This design was run with a modified .lib file in place of the original IHP SG13G2 PDK's. Gate delays, capacitances and power were changed (see the excerpt below), so these are not the results of the original IHP SG13G2. The PDK's .lef, .gds and wire RC files are unchanged.

## config.mk

```make
export PLATFORM = ihp-sg13g2
export DESIGN_NAME = ps2_scancode_decoder
export DESIGN_NICKNAME = d
export VERILOG_FILES = /design/src/rtl/ps2_scancode_decoder.sv
export SDC_FILE = /design/constraint.sdc
export NUM_CORES = 1
export LEC_CHECK = 0
export BUFFER_PORTS_ARGS = -buffer_cell sg13g2_buf_1
export CORE_AREA = 20 20 156 159
export CTS_BUF_LIST = sg13g2_buf_4
export DETAILED_ROUTE_END_ITERATION = 8
export DIE_AREA = 0 0 176 179
export LIB_FILES = /design/modified/sg13g2_stdcell_typ_1p20V_25C.lib
export PLACE_DENSITY = 0.81
export SLEW_MARGIN = 15
export SYNTH_ARGS = -nofsm -noshare
export SYNTH_HDL_FRONTEND = slang
export SYNTH_SLANG_ARGS = --single-unit
```

## constraint.sdc

```tcl
create_clock -name clk -period 2.3 [get_ports clk]
set_clock_uncertainty 0.15 [all_clocks]
set_input_delay 0.115 -clock clk [delete_from_list [all_inputs] [get_ports clk]]
set_output_delay 0.115 -clock clk [all_outputs]
set_load 0.02 [all_outputs]
```

## src/rtl/ps2_scancode_decoder.sv

```systemverilog
// PS/2 Set-2 scan-code decoder: pops raw bytes from the receiver, folds E0/F0/E1
// prefixes into single key events and queues them in a show-ahead event FIFO.
`timescale 1ns/1ps
module ps2_scancode_decoder #(
    parameter int DEPTH = 8
) (
    input  logic                       clk,
    input  logic                       rst,
    input  logic                       kbd_ready,
    input  logic [7:0]                 kbd_data,
    output logic                       kbd_read_enable,
    output logic                       evt_valid,
    output logic [7:0]                 evt_code,
    output logic                       evt_break,
    output logic                       evt_ext,
    input  logic                       evt_pop,
    output logic [$clog2(DEPTH):0]     evt_count,
    output logic                       overflow,
    input  logic                       overflow_clr
);

    localparam int AW = $clog2(DEPTH);
    localparam int CW = AW + 1;
    localparam logic [CW-1:0] FULL_CNT = CW'(DEPTH);

    typedef enum logic [1:0] {IDLE, POP, DECODE} state_t;

    state_t         state_q, state_d;
    logic [7:0]     byte_q, byte_d;
    logic           kbd_re_q, kbd_re_d;
    logic [2:0]     skip_q, skip_d;
    logic           ext_pend_q, ext_pend_d;
    logic           brk_pend_q, brk_pend_d;
    logic [AW-1:0]  wr_ptr_q, wr_ptr_d;
    logic [AW-1:0]  rd_ptr_q, rd_ptr_d;
    logic [CW-1:0]  count_q, count_d;
    logic           overflow_q, overflow_d;

    logic           push;
    logic [9:0]     push_entry;
    logic           pop_ok;
    logic           full;
    logic           do_push;
    logic [9:0]     mem [DEPTH];

    // NOTE: sequential state uses non-blocking assignments so every flop samples
    // the pre-edge value of its neighbours, independent of statement order.
    always_ff @(posedge clk or posedge rst) begin
        if (rst) begin
            state_q    <= IDLE;
            byte_q     <= 8'h00;
            kbd_re_q   <= 1'b0;
            skip_q     <= 3'd0;
            ext_pend_q <= 1'b0;
            brk_pend_q <= 1'b0;
            wr_ptr_q   <= '0;
            rd_ptr_q   <= '0;
            count_q    <= '0;
            overflow_q <= 1'b0;
        end else begin
            state_q    <= state_d;
            byte_q     <= byte_d;
            kbd_re_q   <= kbd_re_d;
            skip_q     <= skip_d;
            ext_pend_q <= ext_pend_d;
            brk_pend_q <= brk_pend_d;
            wr_ptr_q   <= wr_ptr_d;
            rd_ptr_q   <= rd_ptr_d;
            count_q    <= count_d;
            overflow_q <= overflow_d;
        end
    end

    // NOTE: every signal written in an always_comb gets a default first, so no
    // path through the block can leave it unassigned and infer a latch.
    always_comb begin
        state_d  = state_q;
        byte_d   = byte_q;
        kbd_re_d = 1'b0;
        unique case (state_q)
            IDLE: begin
                if (kbd_ready) begin
                    byte_d   = kbd_data;
                    kbd_re_d = 1'b1;
                    state_d  = POP;
                end
            end
            POP:     state_d = DECODE;
            DECODE:  state_d = IDLE;
            default: state_d = IDLE;
        endcase
    end

    // Decode rules in priority order; only the DECODE state acts on byte_q.
    always_comb begin
        push       = 1'b0;
        push_entry = {ext_pend_q, brk_pend_q, byte_q};
        skip_d     = skip_q;
        ext_pend_d = ext_pend_q;
        brk_pend_d = brk_pend_q;
        if (state_q == DECODE) begin
            if (skip_q != 3'd0) begin
                skip_d = skip_q - 3'd1;
            end else if (byte_q == 8'hE1) begin
                skip_d     = 3'd7;
                push       = 1'b1;
                push_entry = {1'b1, 1'b0, 8'h77};
                ext_pend_d = 1'b0;
                brk_pend_d = 1'b0;
            end else if (byte_q == 8'hE0) begin
                ext_pend_d = 1'b1;
            end else if (byte_q == 8'hF0) begin
                brk_pend_d = 1'b1;
            end else if (byte_q == 8'h00 || byte_q == 8'hFF) begin
                ext_pend_d = 1'b0;
                brk_pend_d = 1'b0;
            end else if ((byte_q == 8'hAA || byte_q == 8'hFA || byte_q == 8'hFE ||
                          byte_q == 8'hEE) && !ext_pend_q && !brk_pend_q) begin
                push = 1'b0;
            end else begin
                push       = 1'b1;
                ext_pend_d = 1'b0;
                brk_pend_d = 1'b0;
            end
        end
    end

    // A push into a full FIFO is accepted only when a real pop frees a slot.
    always_comb begin
        full       = (count_q == FULL_CNT);
        pop_ok     = evt_pop && (count_q != '0);
        do_push    = push && (!full || pop_ok);
        wr_ptr_d   = do_push ? wr_ptr_q + 1'b1 : wr_ptr_q;
        rd_ptr_d   = pop_ok  ? rd_ptr_q + 1'b1 : rd_ptr_q;
        count_d    = count_q;
        if (do_push && !pop_ok)      count_d = count_q + 1'b1;
        else if (!do_push && pop_ok) count_d = count_q - 1'b1;
        overflow_d = overflow_q;
        if (push && !do_push)  overflow_d = 1'b1;
        else if (overflow_clr) overflow_d = 1'b0;
    end

    // NOTE: the storage array carries no reset; pointers and count define which
    // entries are meaningful, so clearing the data would only cost area.
    always_ff @(posedge clk) begin
        if (do_push) mem[wr_ptr_q] <= push_entry;
    end

    assign {evt_ext, evt_break, evt_code} = mem[rd_ptr_q];
    assign kbd_read_enable = kbd_re_q;
    assign evt_valid       = (count_q != '0);
    assign evt_count       = count_q;
    assign overflow        = overflow_q;

endmodule

```

## ihp-sg13g2_excerpts/config.mk

```make
# Some lines of ihp-sg13g2/config.mk
# A value set with ?= is a default, which the design's own settings replace.
export DONT_USE_CELLS += \
sg13g2_lgcp_1 \
sg13g2_sighold \
sg13g2_slgcp_1 \
sg13g2_dfrbp_2
export CORE_MARGIN ?= 17.5
export PLACE_DENSITY ?= 0.65
export MIN_ROUTING_LAYER    ?= Metal2
export MAX_ROUTING_LAYER    ?= Metal5
```

## ihp-sg13g2_excerpts/tech.lef

```lef
# Some lines of ihp-sg13g2/lef/sg13g2_tech.lef
LAYER Metal1
  TYPE ROUTING ;
  DIRECTION HORIZONTAL ;
  PITCH 0.42 ;
  WIDTH 0.16 ;
END Metal1
LAYER Metal2
  TYPE ROUTING ;
  DIRECTION VERTICAL ;
  PITCH 0.48 ;
  WIDTH 0.20 ;
END Metal2
LAYER Metal3
  TYPE ROUTING ;
  DIRECTION HORIZONTAL ;
  PITCH 0.42 ;
  WIDTH 0.20 ;
END Metal3
LAYER Metal4
  TYPE ROUTING ;
  DIRECTION VERTICAL ;
  PITCH 0.48 ;
  WIDTH 0.20 ;
END Metal4
LAYER Metal5
  TYPE ROUTING ;
  DIRECTION HORIZONTAL ;
  PITCH 0.42 ;
  WIDTH 0.20 ;
END Metal5
# Some lines of ihp-sg13g2/lef/sg13g2_stdcell.lef
SITE CoreSite
  CLASS CORE ;
  SIZE 0.48 BY 3.78 ;
END CoreSite
```

## ihp-sg13g2_excerpts/setRC.tcl

```tcl
# Some lines of ihp-sg13g2/setRC.tcl
# kohm/um and pF/um, for estimates until the routed wires are extracted.
set_layer_rc -layer Metal2 -resistance 2.53519E-03 -capacitance 1.69121E-04
set_layer_rc -layer Metal3 -resistance 1.54329E-03 -capacitance 1.82832E-04
set_layer_rc -layer Metal4 -resistance 6.31424E-04 -capacitance 1.66454E-04
set_layer_rc -layer Metal5 -resistance 6.84051E-04 -capacitance 8.57431E-05
set_wire_rc -signal -resistance 2.07259E-03 -capacitance 1.73072E-04
set_wire_rc -clock -resistance 2.48603E-03 -capacitance 1.44812E-04
```

## ihp-sg13g2_excerpts/modified/cells.lib

```liberty
/* modified .lib (not the original values) */
/* Excerpt of the modified library that the flow read. Cells: for some kinds of gate, the type with
   the most total area after synthesis of run 1. It also covers part of the worst setup path after
   layout of run 1. Delay tables are given for some arcs of that path, cut to the rows and columns
   near its slews and loads. Of an arc's conditions, only those that set its delay on the path are
   kept. The other tables are samples, cut to their first index points. Everything else is left out.
   */
/* /design/modified/sg13g2_stdcell_typ_1p20V_25C.lib (modified) */
library (sg13g2_stdcell_typ_1p20V_25C) {
  delay_model : table_lookup;
  capacitive_load_unit (1,pf);
  leakage_power_unit : "1pW";
  time_unit : "1ns";
  voltage_unit : "1V";
  nom_voltage : 1.2;
  power_lut_template (POWER_7x7ds1) {
    variable_1 : input_transition_time;
    variable_2 : total_output_net_capacitance;
  }
  lu_table_template (TIMING_DELAY_7x7ds1) {
    variable_1 : input_net_transition;
    variable_2 : total_output_net_capacitance;
  }
  power_lut_template (passive_POWER_7x1ds1) {
    variable_1 : input_transition_time;
  }
  cell (sg13g2_a21oi_1) {
    area : 9.072;
    cell_leakage_power : 108.753;
    pin (Y) {
      direction : "output";
      function : "!((A1*A2)+B1)";
    }
    pin (A1) {
      direction : "input";
      capacitance : 0.00358656;
      rise_capacitance : 0.00355324;
      fall_capacitance : 0.00361988;
    }
    pin (A2) {
      direction : "input";
      capacitance : 0.00362889;
      rise_capacitance : 0.00368403;
      fall_capacitance : 0.00357376;
    }
    pin (B1) {
      direction : "input";
      capacitance : 0.00342517;
      rise_capacitance : 0.00350907;
      fall_capacitance : 0.00334127;
    }
  }
  cell (sg13g2_a221oi_1) {
    area : 14.5152;
    pin (Y) {
      direction : "output";
      function : "!((A1*A2)+(B1*B2)+C1)";
      timing () {
        related_pin : "C1";
        timing_sense : negative_unate;
        timing_type : combinational;
        when : "(!A1 * !A2 * B1 * !B2)";
        cell_rise (TIMING_DELAY_7x7ds1) {
          index_1 ("0.0966, 0.174");
          index_2 ("0.001, 0.0234");
          values ( \
            "0.0812024, 0.236764", \
            "0.0994557, 0.265945" \
          );
        }
      }
    }
    pin (A1) {
      direction : "input";
      capacitance : 0.00353019;
      rise_capacitance : 0.00350009;
      fall_capacitance : 0.0035603;
    }
    pin (A2) {
      direction : "input";
      capacitance : 0.00357294;
      rise_capacitance : 0.0036304;
      fall_capacitance : 0.00351549;
    }
    pin (B1) {
      direction : "input";
      capacitance : 0.00348019;
      rise_capacitance : 0.00347029;
      fall_capacitance : 0.00349009;
    }
    pin (B2) {
      direction : "input";
      capacitance : 0.0035945;
      rise_capacitance : 0.00367145;
      fall_capacitance : 0.00351757;
    }
    pin (C1) {
      direction : "input";
      capacitance : 0.00339852;
      rise_capacitance : 0.00349071;
      fall_capacitance : 0.00330633;
    }
  }
  cell (sg13g2_and2_1) {
    area : 9.072;
    cell_leakage_power : 149.995;
    pin (X) {
      direction : "output";
      function : "(A*B)";
    }
    pin (A) {
      direction : "input";
      capacitance : 0.00315277;
      rise_capacitance : 0.00315502;
      fall_capacitance : 0.00315052;
    }
    pin (B) {
      direction : "input";
      capacitance : 0.00314479;
      rise_capacitance : 0.00321098;
      fall_capacitance : 0.0030786;
    }
  }
  cell (sg13g2_and3_2) {
    area : 12.7008;
    pin (X) {
      direction : "output";
      function : "(A*B*C)";
      timing () {
        related_pin : "A";
        timing_sense : positive_unate;
        timing_type : combinational;
        cell_rise (TIMING_DELAY_7x7ds1) {
          index_1 ("0.0966, 0.174");
          index_2 ("0.001, 0.0468");
          values ( \
            "0.152553, 0.24537", \
            "0.181115, 0.275557" \
          );
        }
      }
    }
    pin (A) {
      direction : "input";
      capacitance : 0.00316753;
      rise_capacitance : 0.00316291;
      fall_capacitance : 0.00317216;
    }
    pin (B) {
      direction : "input";
      capacitance : 0.00312971;
      rise_capacitance : 0.00318783;
      fall_capacitance : 0.00307159;
    }
    pin (C) {
      direction : "input";
      capacitance : 0.00313452;
      rise_capacitance : 0.00320659;
      fall_capacitance : 0.00306245;
    }
  }
  cell (sg13g2_buf_1) {
    area : 7.2576;
    cell_leakage_power : 116.936;
    pin (X) {
      direction : "output";
      function : "A";
      internal_power () {
        related_pin : "A";
        rise_power (POWER_7x7ds1) {
          index_1 ("0.0186, 0.0966");
          index_2 ("0.001, 0.0234, 0.039");
          values ( \
            "0.00514298, 0.00551198, 0.0055025", \
            "0.00489874, 0.0052012, 0.00527032" \
          );
        }
      }
    }
    pin (A) {
      direction : "input";
      capacitance : 0.0024671;
      rise_capacitance : 0.00249908;
      fall_capacitance : 0.00243511;
    }
  }
  cell (sg13g2_buf_2) {
    area : 9.072;
    pin (X) {
      direction : "output";
      function : "A";
      timing () {
        related_pin : "A";
        timing_sense : positive_unate;
        timing_type : combinational;
        cell_rise (TIMING_DELAY_7x7ds1) {
          index_1 ("0.0186, 0.0966");
          index_2 ("0.001, 0.0468, 0.078");
          values ( \
            "0.0684033, 0.153966, 0.20736", \
            "0.11408, 0.200962, 0.254297" \
          );
        }
      }
    }
    pin (A) {
      direction : "input";
      capacitance : 0.00285499;
      rise_capacitance : 0.00290267;
      fall_capacitance : 0.00280732;
    }
  }
  cell (sg13g2_dfrbpq_1) {
    area : 48.9888;
    cell_leakage_power : 336.941;
    pin (Q) {
      direction : "output";
      function : "IQ";
      timing () {
        related_pin : "CLK";
        timing_sense : non_unate;
        timing_type : rising_edge;
        cell_fall (TIMING_DELAY_7x7ds1) {
          index_1 ("0.0186, 0.0966, 0.174");
          index_2 ("0.001, 0.0234");
          values ( \
            "0.206742, 0.280218", \
            "0.257138, 0.330783", \
            "0.291017, 0.364623" \
          );
        }
      }
    }
    pin (CLK) {
      direction : "input";
      capacitance : 0.0025758;
      rise_capacitance : 0.0027615;
      fall_capacitance : 0.00235916;
      internal_power () {
        rise_power (passive_POWER_7x1ds1) {
          index_1 ("0.0186, 0.0966");
          values ( \
            "0.0106049, 0.0102341" \
          );
        }
      }
    }
    pin (D) {
      direction : "input";
      capacitance : 0.00132025;
      rise_capacitance : 0.00131086;
      fall_capacitance : 0.00132964;
    }
    pin (RESET_B) {
      direction : "input";
      capacitance : 0.00473059;
      rise_capacitance : 0.00473983;
      fall_capacitance : 0.00472289;
    }
    ff (IQ,IQN) {
      clear : "RESET_B'";
      clocked_on : "CLK";
      next_state : "D";
    }
  }
  cell (sg13g2_inv_1) {
    area : 5.4432;
    cell_leakage_power : 62.3732;
    pin (Y) {
      direction : "output";
      function : "!(A)";
      timing () {
        related_pin : "A";
        timing_sense : negative_unate;
        timing_type : combinational;
        cell_rise (TIMING_DELAY_7x7ds1) {
          index_1 ("0.0186, 0.0966, 0.174");
          index_2 ("0.001, 0.0234");
          values ( \
            "0.0312583, 0.129043", \
            "0.0605468, 0.193616", \
            "0.0751781, 0.244766" \
          );
        }
      }
    }
    pin (A) {
      direction : "input";
      capacitance : 0.00298215;
      rise_capacitance : 0.00303597;
      fall_capacitance : 0.00292834;
    }
  }
  cell (sg13g2_mux2_1) {
    area : 18.144;
    cell_leakage_power : 147.803;
    pin (X) {
      direction : "output";
      function : "(!S*A0)+(S*A1)";
      timing () {
        related_pin : "S";
        timing_sense : negative_unate;
        timing_type : combinational;
        when : "(A0 * !A1)";
        cell_rise (TIMING_DELAY_7x7ds1) {
          index_1 ("0.0186, 0.0966");
          index_2 ("0.001, 0.0234");
          values ( \
            "0.105161, 0.168172", \
            "0.135465, 0.19857" \
          );
        }
      }
      internal_power () {
        related_pin : "S";
        rise_power (POWER_7x7ds1) {
          index_1 ("0.0186, 0.0966");
          index_2 ("0.001, 0.0234, 0.039");
          values ( \
            "0.00934907, 0.00974109, 0.00976942", \
            "0.00925499, 0.00962713, 0.00968728" \
          );
        }
      }
    }
    pin (A0) {
      direction : "input";
      capacitance : 0.00297519;
      rise_capacitance : 0.00302062;
      fall_capacitance : 0.00292975;
    }
    pin (A1) {
      direction : "input";
      capacitance : 0.00308653;
      rise_capacitance : 0.00313178;
      fall_capacitance : 0.00304128;
    }
    pin (S) {
      direction : "input";
      capacitance : 0.00540383;
      rise_capacitance : 0.00545335;
      fall_capacitance : 0.00535431;
    }
  }
  cell (sg13g2_nand2_1) {
    area : 7.2576;
    cell_leakage_power : 60.1217;
    pin (Y) {
      direction : "output";
      function : "!(A*B)";
    }
    pin (A) {
      direction : "input";
      capacitance : 0.00383829;
      rise_capacitance : 0.00389376;
      fall_capacitance : 0.00378281;
    }
    pin (B) {
      direction : "input";
      capacitance : 0.0039609;
      rise_capacitance : 0.00411772;
      fall_capacitance : 0.00380407;
    }
  }
  cell (sg13g2_nand4_1) {
    area : 10.8864;
    pin (Y) {
      direction : "output";
      function : "!(A*B*C*D)";
      timing () {
        related_pin : "D";
        timing_sense : negative_unate;
        timing_type : combinational;
        cell_fall (TIMING_DELAY_7x7ds1) {
          index_1 ("0.0966, 0.174");
          index_2 ("0.0234, 0.039");
          values ( \
            "0.255187, 0.363348", \
            "0.275824, 0.384458" \
          );
        }
      }
    }
    pin (A) {
      direction : "input";
      capacitance : 0.00381847;
      rise_capacitance : 0.00386029;
      fall_capacitance : 0.00377664;
    }
    pin (B) {
      direction : "input";
      capacitance : 0.00400375;
      rise_capacitance : 0.00413228;
      fall_capacitance : 0.00387521;
    }
    pin (C) {
      direction : "input";
      capacitance : 0.00402866;
      rise_capacitance : 0.0041741;
      fall_capacitance : 0.00388323;
    }
    pin (D) {
      direction : "input";
      capacitance : 0.00398912;
      rise_capacitance : 0.00415129;
      fall_capacitance : 0.00382697;
    }
  }
  cell (sg13g2_nor4_1) {
    area : 10.8864;
    cell_leakage_power : 77.8142;
    pin (Y) {
      direction : "output";
      function : "!(A+B+C+D)";
      timing () {
        related_pin : "A";
        timing_sense : negative_unate;
        timing_type : combinational;
        cell_rise (TIMING_DELAY_7x7ds1) {
          index_1 ("0.0186, 0.0966");
          index_2 ("0.001, 0.0234, 0.039");
          values ( \
            "0.140203, 0.462948, 0.684824", \
            "0.170805, 0.494494, 0.716931" \
          );
        }
      }
    }
    pin (A) {
      direction : "input";
      capacitance : 0.00268807;
      rise_capacitance : 0.00265716;
      fall_capacitance : 0.00271898;
    }
    pin (B) {
      direction : "input";
      capacitance : 0.0027027;
      rise_capacitance : 0.00269448;
      fall_capacitance : 0.00271091;
    }
    pin (C) {
      direction : "input";
      capacitance : 0.0026751;
      rise_capacitance : 0.00268755;
      fall_capacitance : 0.00266263;
    }
    pin (D) {
      direction : "input";
      capacitance : 0.00254933;
      rise_capacitance : 0.00263201;
      fall_capacitance : 0.00246666;
    }
  }
  cell (sg13g2_o21ai_1) {
    area : 9.072;
    cell_leakage_power : 100.046;
    pin (Y) {
      direction : "output";
      function : "!((A1+A2)*B1)";
      timing () {
        related_pin : "A1";
        timing_sense : negative_unate;
        timing_type : combinational;
        cell_rise (TIMING_DELAY_7x7ds1) {
          index_1 ("0.0186, 0.0966");
          index_2 ("0.001, 0.0234, 0.039");
          values ( \
            "0.0989254, 0.330968, 0.489856", \
            "0.141115, 0.378927, 0.538235" \
          );
        }
      }
    }
    pin (A1) {
      direction : "input";
      capacitance : 0.00387728;
      rise_capacitance : 0.00398381;
      fall_capacitance : 0.00377076;
    }
    pin (A2) {
      direction : "input";
      capacitance : 0.00384169;
      rise_capacitance : 0.00405667;
      fall_capacitance : 0.00362671;
    }
    pin (B1) {
      direction : "input";
      capacitance : 0.00369107;
      rise_capacitance : 0.00379456;
      fall_capacitance : 0.00358759;
    }
  }
  cell (sg13g2_or4_1) {
    area : 14.5152;
    cell_leakage_power : 64.5367;
    pin (X) {
      direction : "output";
      function : "(A+B+C+D)";
      timing () {
        related_pin : "D";
        timing_sense : positive_unate;
        timing_type : combinational;
        cell_fall (TIMING_DELAY_7x7ds1) {
          index_1 ("0.0186, 0.0966");
          index_2 ("0.001, 0.0234");
          values ( \
            "0.177303, 0.286573", \
            "0.209886, 0.319602" \
          );
        }
      }
    }
    pin (A) {
      direction : "input";
      capacitance : 0.00232906;
      rise_capacitance : 0.00234092;
      fall_capacitance : 0.00231721;
    }
    pin (B) {
      direction : "input";
      capacitance : 0.00224744;
      rise_capacitance : 0.00227903;
      fall_capacitance : 0.00221585;
    }
    pin (C) {
      direction : "input";
      capacitance : 0.00221795;
      rise_capacitance : 0.00226383;
      fall_capacitance : 0.00217208;
    }
    pin (D) {
      direction : "input";
      capacitance : 0.00214406;
      rise_capacitance : 0.00223791;
      fall_capacitance : 0.00205021;
    }
  }
  cell (sg13g2_tiehi) {
    area : 7.2576;
    cell_leakage_power : 33.6783;
    pin (L_HI) {
      direction : "output";
      function : "1";
    }
  }
  cell (sg13g2_xnor2_1) {
    area : 14.5152;
    cell_leakage_power : 183.081;
    pin (Y) {
      direction : "output";
      function : "!(A^B)";
      timing () {
        related_pin : "A";
        timing_sense : non_unate;
        timing_type : combinational;
        cell_rise (TIMING_DELAY_7x7ds1) {
          index_1 ("0.0186, 0.0966, 0.174");
          index_2 ("0.001, 0.0234");
          values ( \
            "0.0739787, 0.253524", \
            "0.111435, 0.297273", \
            "0.134704, 0.335059" \
          );
        }
      }
    }
    pin (A) {
      direction : "input";
      capacitance : 0.00511583;
      rise_capacitance : 0.00514603;
      fall_capacitance : 0.00508563;
    }
    pin (B) {
      direction : "input";
      capacitance : 0.00463036;
      rise_capacitance : 0.00464975;
      fall_capacitance : 0.00461098;
    }
  }
}
```

# results with the modified .lib
# The excerpt's cells in the synthesized netlist of run 1
# synth_cell_usage
cell_type	count	total_area_um2
dfrbpq_1	107	5241.8
mux2_1	100	1814.4
buf_1	18	130.6
nand2_1	10	72.6
xnor2_1	5	72.6
nor4_1	6	65.3
a21oi_1	7	63.5
and2_1	7	63.5
o21ai_1	6	54.4
buf_2	5	45.4
nand4_1	4	43.5
a221oi_1	2	29.0
inv_1	5	27.2
or4_1	1	14.5
and3_2	1	12.7
tiehi	1	7.3
other types (15)	74	1353.5
all cells	359	9111.9

# Slew, load and delay along the final worst setup path of run 1
# Extracted parasitics: loads include the wires, and delays are computed at the effective capacitance, not at the whole load.
# layout_path_start
kind	register -> register
launch_clock_arrival_ns	0.3752
# layout_path_arcs
cell_type	pins	edge_in_out	wire_delay_in_ns	input_transition_ns	load_cap_pF	arc_delay_ns
dfrbpq_1	CLK -> Q	rise -> fall	0.0000	0.0599	0.0171	0.2861
nand2b_2	A_N -> Y	fall -> fall	0.0002	0.0809	0.0096	0.1182
or4_1	D -> X	fall -> fall	0.0000	0.0506	0.0174	0.2703
a221oi_1	C1 -> Y	fall -> rise	0.0004	0.1133	0.0065	0.1237
and3_2	A -> X	rise -> rise	0.0000	0.1383	0.0231	0.2130
buf_2	A -> X	rise -> rise	0.0002	0.0758	0.0422	0.1794
nand4_1	D -> Y	rise -> fall	0.0003	0.1159	0.0307	0.3109
buf_4	A -> X	fall -> fall	0.0004	0.3209	0.0464	0.2352
mux2_1	S -> X	fall -> rise	0.0003	0.0712	0.0035	0.1326
# layout_path_end
arrival_ns	2.2466
t_required_ns	2.3772
setup_slack_ns	0.1306

# results with the modified .lib
==> out/metrics.csv, run 1 <==
metric,value,unit
Worst IR Drop VDD,0.00492,V
fillcell total,933,
clock input transition at the sequential cells of the worst setup and hold paths,0.06,ns
Finished Layout Cells,494,
Avg WL per Cell,28.6,microns
normalized max-slew margin,80.3,%
die span in y,179,microns
Overall Global Routing Usage,6.32,%
H-tree levels,4,
Yosys reg bits,107,
Vias per Instance,6.12,
final worst path period share,94.3,%
Detailed Route WL,14.1,mm
detailed placer's ending HPWL,10.6,mm
final critical-path required period,2.17,ns
quantity of I/O buffers inserted on ports,29,
Yosys top cell area share,57.5,%
"Max FO, Critical Path",8,
failing checks,max-fanout violations,
P&R area growth vs syn,13.0,%
total negative slack,0,ns
number of max-fanout violations in the final report,1,
DR iter-0 viols,131,
path type of the worst setup path,reg -> reg,
count of vias placed by the detailed router,3025,
vias in the first global route,3317,
netlist area before placement,9110,sq um
final-report setup violation count,0,
top post-synthesis cells by area,"dfrbpq_1, mux2_1, mux4_1",
count of distinct cell types in the synthesized netlist,31,
required time of the worst setup path,2.38,ns
number of primary I/O pins,30,
maximum count of clock buffers along a single path,2,
cell accounting for the most synthesized area,dfrbpq_1,
number of clock buffers inserted by TritonCTS,17,
library cell with the highest instance count after synthesis,dfrbpq_1,
routability-driven placement congestion ratio,0.522,
Inserted Diodes,0,
Initial Util,49.3,%
post-route design area,10300,sq um
DR pass1 iterations,4,
number of hold-slack violations in the final timing report,0,
commonest cells in the synthesized netlist,"dfrbpq_1, mux2_1, mux4_1",
Worst R2R Start,state_q[0]$_DFFE_PP0P_,
leading register cell type out of synthesis,dfrbpq_1,
worst min-delay path class,in -> async,
number of cells on the worst reg-to-reg path,8,
first-pass GRT wire length,22.3,mm
cell at the root of the clock tree,buf_4,
Final Max Slew Viols,0,
Worst setup EP type,flop,
clock sink count,107,
pin count of the biggest net entering global routing,17,
antenna violations before repair,0,
post-route DRC violation count,0,
Post CTS Setup Buffer Count,0,
flop-to-flop setup slack,0.13,ns
data arrival time of the worst path,2.25,ns
Pleak,350,nW
setup repair after global routing missed its margin,no,
clock latency on the worst-skew pair,0.38,ns
maximum frequency from static timing analysis,0.461,GHz
multi-input logic area,3510,sq um
full die area,31500,sq um
sequential standard cell area,5240,sq um
dpl cell area,9820,sq um
placed cell count,460,
CTS tree,built,
status,finished with violations,
core area,18500,sq um
overflow left after global routing,0,
Synth Warn #,1,
sequential area share after synthesis,57.5,%
layout cell share with drive strength beyond 1,6.28,%
tap cells,0,
count of mapped cells out of synthesis,359,
layout net count,504,
syn avg cell area,25.4,sq um
power per cell area,597,nW/um^2
standard-cell rows,36,
horizontal die dimension,176,microns
startpoint type of the worst setup path,flop,
worst slew pin tran,0.494,ns
reg-to-reg critical path endpoint,mem[3][6]$_DFFE_PP_,
max-cap viol count,0,
Detail Route Antenna Nets,0,
## cell usage in the layout (no fill, tap or decap), drive strengths merged, types with 2 or more instances in the layout
cell type and n:
nand2 10, buf 72, mux2 100, mux4 20, tiehi 80, a21oi 7, nand3 8, nand2b 8
xnor2 5, nor2 7, and3 3, inv 10, nand4 4, nor2b 4, dlygate4sd3 12, nor3 6
and2 7, o21ai 6, nor4 6, a221oi 2, dfrbpq 107, xor2 4, and4 2
## flip-flops by register name, indices dropped and copies added, names as in the netlist
signal,count
brk_pend_q,1
byte_q,8
evt_count,4
ext_pend_q,1
kbd_read_enable,1
mem,80
overflow,1
rd_ptr_q,3
skip_q,3
state_q,2
wr_ptr_q,3
## through the flow
stage                     hold WS, ns  total power, mW  worst slack [ns]  utilization [%]
final                           0.165             6.15             0.131             55.7
after CTS                       0.173             6.21             0.135             55.7
after global routing            0.158             6.44            0.0342             55.7
after global placement          0.175             5.51             0.234             53.2
after detailed placement        0.174             5.58             0.160             53.2
after floorplan                0.0910             5.13             0.545                -
## cells by family (layout without fill, tap and decap cells)
logic type,Yosys count,after routing,synth area share (%)
mux,120,120,28.3
flops,107,107,57.5
other cells,1,80,0.0796
buf+inv,38,94,3.92
simple gates,67,67,6.89
xor+xnor,9,9,1.43
compound gates,17,17,1.87
## routing by layer
layer / up-vias / wire length (microns) / global-route usage, %
Metal2: 1379 / 7570 / 16.6
Metal4: 0 / 402 / 0
Metal5: - / 0 / 0
Metal1: 1587 / - / -
Metal3: 59 / 6160 / 9.57
## cell type report
cell class | count | share of cell area (%)
Timing Repair Buffer | 67 | 6.47
Inverter | 5 | 0.264
Clock buffer | 17 | 2.40
Clock inverter | 5 | 0.264
Multi-Input combinational cell | 213 | 34.1
Sequential cell | 107 | 50.9
Tie cell | 80 | 5.64
## worst max-delay path, stage by stage, from the launching register on
cell and delay (ns):
dfrbpq_1 0.29, nand2b_2 0.12, or4_1 0.27, a221oi_1 0.12, and3_2 0.21, buf_2 0.18, nand4_1 0.31, buf_4 0.24
mux2_1 0.13
## worst max-delay path by stage
stage,from,to,cells past startpoint
finish,state_q[0]$_DFFE_PP0P_,mem[3][6]$_DFFE_PP_,8
global route,state_q[0]$_DFFE_PP0P_,mem[0][6]$_DFFE_PP_,8
CTS,rd_ptr_q[0]$_DFFE_PP0P_,evt_code[5],4
detailed placement,state_q[0]$_DFFE_PP0P_,mem[3][6]$_DFFE_PP_,8
global placement,state_q[0]$_DFFE_PP0P_,mem[3][7]$_DFFE_PP_,8
floorplan,state_q[0]$_DFFE_PP0P_,mem[0][0]$_DFFE_PP_,9
## where the power goes
group	switching [mW]	internal (mW)
Clock	0.373	0.252
Combinational	0.712	1.09
Sequential	0.375	3.34
## repair_timing
item	CTS	global route
gates resized for setup	0	0
hold buffers	12	0
endpoints found under the hold margin	14	0
Note: power is estimated with default switching activity, not from simulation.
==> run 2, diff against run 1 <==
==> constraint.sdc (replaced) <==
create_clock -name clk -period 2.3 [get_ports clk]
set_clock_uncertainty 0.15 [all_clocks]
set_input_delay 0 -clock clk [delete_from_list [all_inputs] [get_ports clk]]
set_output_delay 0 -clock clk [all_outputs]
set_load 0.02 [all_outputs]
# results with the modified .lib
==> out/metrics.csv, run 2 (synthesis gave the netlist of run 1 again) <==
metric,value,unit,change
quantity of I/O buffers inserted on ports,29,,unchanged
post-route DRC violation count,0,,unchanged
number of cells on the worst reg-to-reg path,8,,unchanged
Detailed Route WL,13.8,mm,-2.3%
cell with the largest stage delay on the worst path,dfrbpq_1,,
clock input transition at the sequential cells of the worst setup and hold paths,0.07,ns,about the same
final-report setup violation count,0,,unchanged
data arrival time of the worst path,2.21,ns,-0.04 ns
Overall Global Routing Usage,6.11,%,-0.21 points
pin count of the biggest net entering global routing,17,,unchanged
normalized max-slew margin,80.0,%,-0.27 points
overflow left after global routing,0,,unchanged
startpoint type of the worst setup path,flop,,
P&R area growth vs syn,13.4,%,
total negative slack,0,ns,unchanged
worst min-delay path class,in -> async,,
"Max FO, Critical Path",8,,unchanged
standard-cell rows,36,,unchanged
status,finished with violations,,
Avg WL per Cell,27.8,microns,-2.9%
layout cell share with drive strength beyond 1,6.04,%,-0.24 points
Detail Route Antenna Nets,0,,unchanged
power per cell area,595,nW/um^2,-0.27%
maximum single-stage delay on the critical path,0.33,ns,+0.02 ns
maximum count of clock buffers along a single path,2,,unchanged
DR iter-0 viols,124,,-5.3%
Worst R2R Start,byte_q[2]$_DFFE_PP0P_,,
Vias per Instance,6.05,,-1.3%
required time of the worst setup path,2.37,ns,about the same
cells traversed along the worst timing path,"nor2_1, xor2_1, a221oi_1, and3_2, buf_2, nand4_1, buf_4, mux2_1",,
max-cap viol count,0,,unchanged
routability-driven placement congestion ratio,0.521,,-0.17%
final critical-path required period,2.14,ns,-0.0298 ns
Worst IR Drop VDD,0.00533,V,+8.3%
final worst path period share,93.0,%,-1.3 points
cell at the root of the clock tree,buf_4,,
die span in y,179,microns,unchanged
Worst setup EP type,flop,,
flop-to-flop setup slack,0.16,ns,+0.03 ns
DR pass1 iterations,4,,unchanged
horizontal die dimension,176,microns,unchanged
worst slew pin tran,0.501,ns,+0.00683 ns
maximum frequency from static timing analysis,0.467,GHz,+1.4%
number of clock buffers inserted by TritonCTS,17,,unchanged
number of hold-slack violations in the final timing report,0,,unchanged
first-pass GRT wire length,21.5,mm,-3.8%
antenna violations before repair,0,,unchanged
placed cell count,461,,+0.22%
number of primary I/O pins,30,,unchanged
"top library cells by usage in the layout, fill and taps aside","dfrbpq_1, mux2_1, tiehi",,
number of max-fanout violations in the final report,1,,unchanged
core utilization of the finished layout,55.9,%,+0.21 points
worst path setup slack after routing,0.160,ns,+0.0298 ns
Post-Place Worst Slack,0.203,ns,+0.0433 ns
core area,18500,sq um,unchanged
number of hold buffers added after CTS,14,,+2
"most common cell after layout, fill and taps aside",dfrbpq_1,,
post-route total power,6.15,mW,about the same
Inserted Diodes,0,,unchanged
CTS tree,built,,
Reg with most FFs,mem,,
setup repair after global routing missed its margin,no,,
clock sink count,107,,unchanged
failing checks,max-fanout violations,,
total of cells resized after clock tree synthesis,0,,unchanged
full die area,31500,sq um,unchanged
reg-to-reg critical path endpoint,mem[3][5]$_DFFE_PP_,,
Initial Util,49.3,%,unchanged
detailed placer's ending HPWL,10.3,mm,-3.6%
layout net count,507,,+0.60%
count of vias placed by the detailed router,3005,,-0.66%
clock latency on the worst-skew pair,0.38,ns,about the same
Pleak,350,nW,-0.14%
tap cells,0,,unchanged
Finished Layout Cells,497,,+0.61%
vias in the first global route,3211,,-3.2%
path type of the worst setup path,reg -> reg,,
H-tree levels,4,,unchanged
max FFs per register,80,,unchanged
Final Max Slew Viols,0,,unchanged
Post CTS Setup Buffer Count,0,,unchanged
[run 2: worst max-delay path by stage]
| stage | startpoint | to | depth (start not counted) | slack, ns |
|---|---|---|---|---|
| after CTS | byte_q[2]$_DFFE_PP0P_ | mem[1][8]$_DFFE_PP_ | 8 | 0.17 |
| final | byte_q[2]$_DFFE_PP0P_ | mem[3][5]$_DFFE_PP_ | 8 | 0.16 |
| after global placement | byte_q[2]$_DFFE_PP0P_ | mem[3][7]$_DFFE_PP_ | 8 | 0.26 |
| after detailed placement | byte_q[2]$_DFFE_PP0P_ | mem[1][2]$_DFFE_PP_ | 8 | 0.20 |
| after global routing | byte_q[2]$_DFFE_PP0P_ | mem[3][7]$_DFFE_PP_ | 8 | 0.01 |
| after floorplan | state_q[0]$_DFFE_PP0P_ | mem[0][0]$_DFFE_PP_ | 9 | 0.55 |
[run 2: metal layers]
| metal | wire length, microns | vias up | part of all wire, % | track usage [%] |
|---|---|---|---|---|
| Metal5 | 20 | - | 0.14 | 0 |
| Metal4 | 237 | 3 | 1.7 | 0 |
| Metal3 | 5850 | 57 | 42 | 9.16 |
| Metal2 | 7690 | 1354 | 56 | 16.2 |
| Metal1 | - | 1591 | - | - |
[run 2: cell type report]
type                            count  area (sq um)
Fill cell                         927          8150
Clock inverter                      5          27.2
Inverter                            5          27.2
Multi-Input combinational cell    213          3510
Timing Repair Buffer               70           704
Tie cell                           80           581
Sequential cell                   107          5240
Clock buffer                       17           247
[run 2: worst max-delay path, delay by kind of cell (launching register included)]
| kind | cells | cell delay (ns) |
|---|---|---|
| AO/OA/AOI/OAI | 1 | 0.20 |
| XOR/XNOR | 1 | 0.17 |
| buffers and inverters | 2 | 0.41 |
| flip-flops | 1 | 0.33 |
| multiplexers | 1 | 0.13 |
| AND/OR/NAND/NOR | 3 | 0.61 |
[run 2: where the power goes]
group / switching (mW) / internal (mW) / total (mW)
registers: 0.369 / 3.34 / 3.71
clock network: 0.373 / 0.252 / 0.625
logic: 0.716 / 1.10 / 1.82
[run 2: stage by stage]
| stage | instance area [sq um] | hold slack [ns] |
|---|---|---|
| after global placement | 9830 | 0.0570 |
| after CTS | 10300 | 0.0331 |
| final | 10300 | 0.0260 |
| after detailed placement | 9830 | 0.0584 |
| after floorplan | 9690 | -0.0240 |
| after global routing | 10300 | 0.00819 |
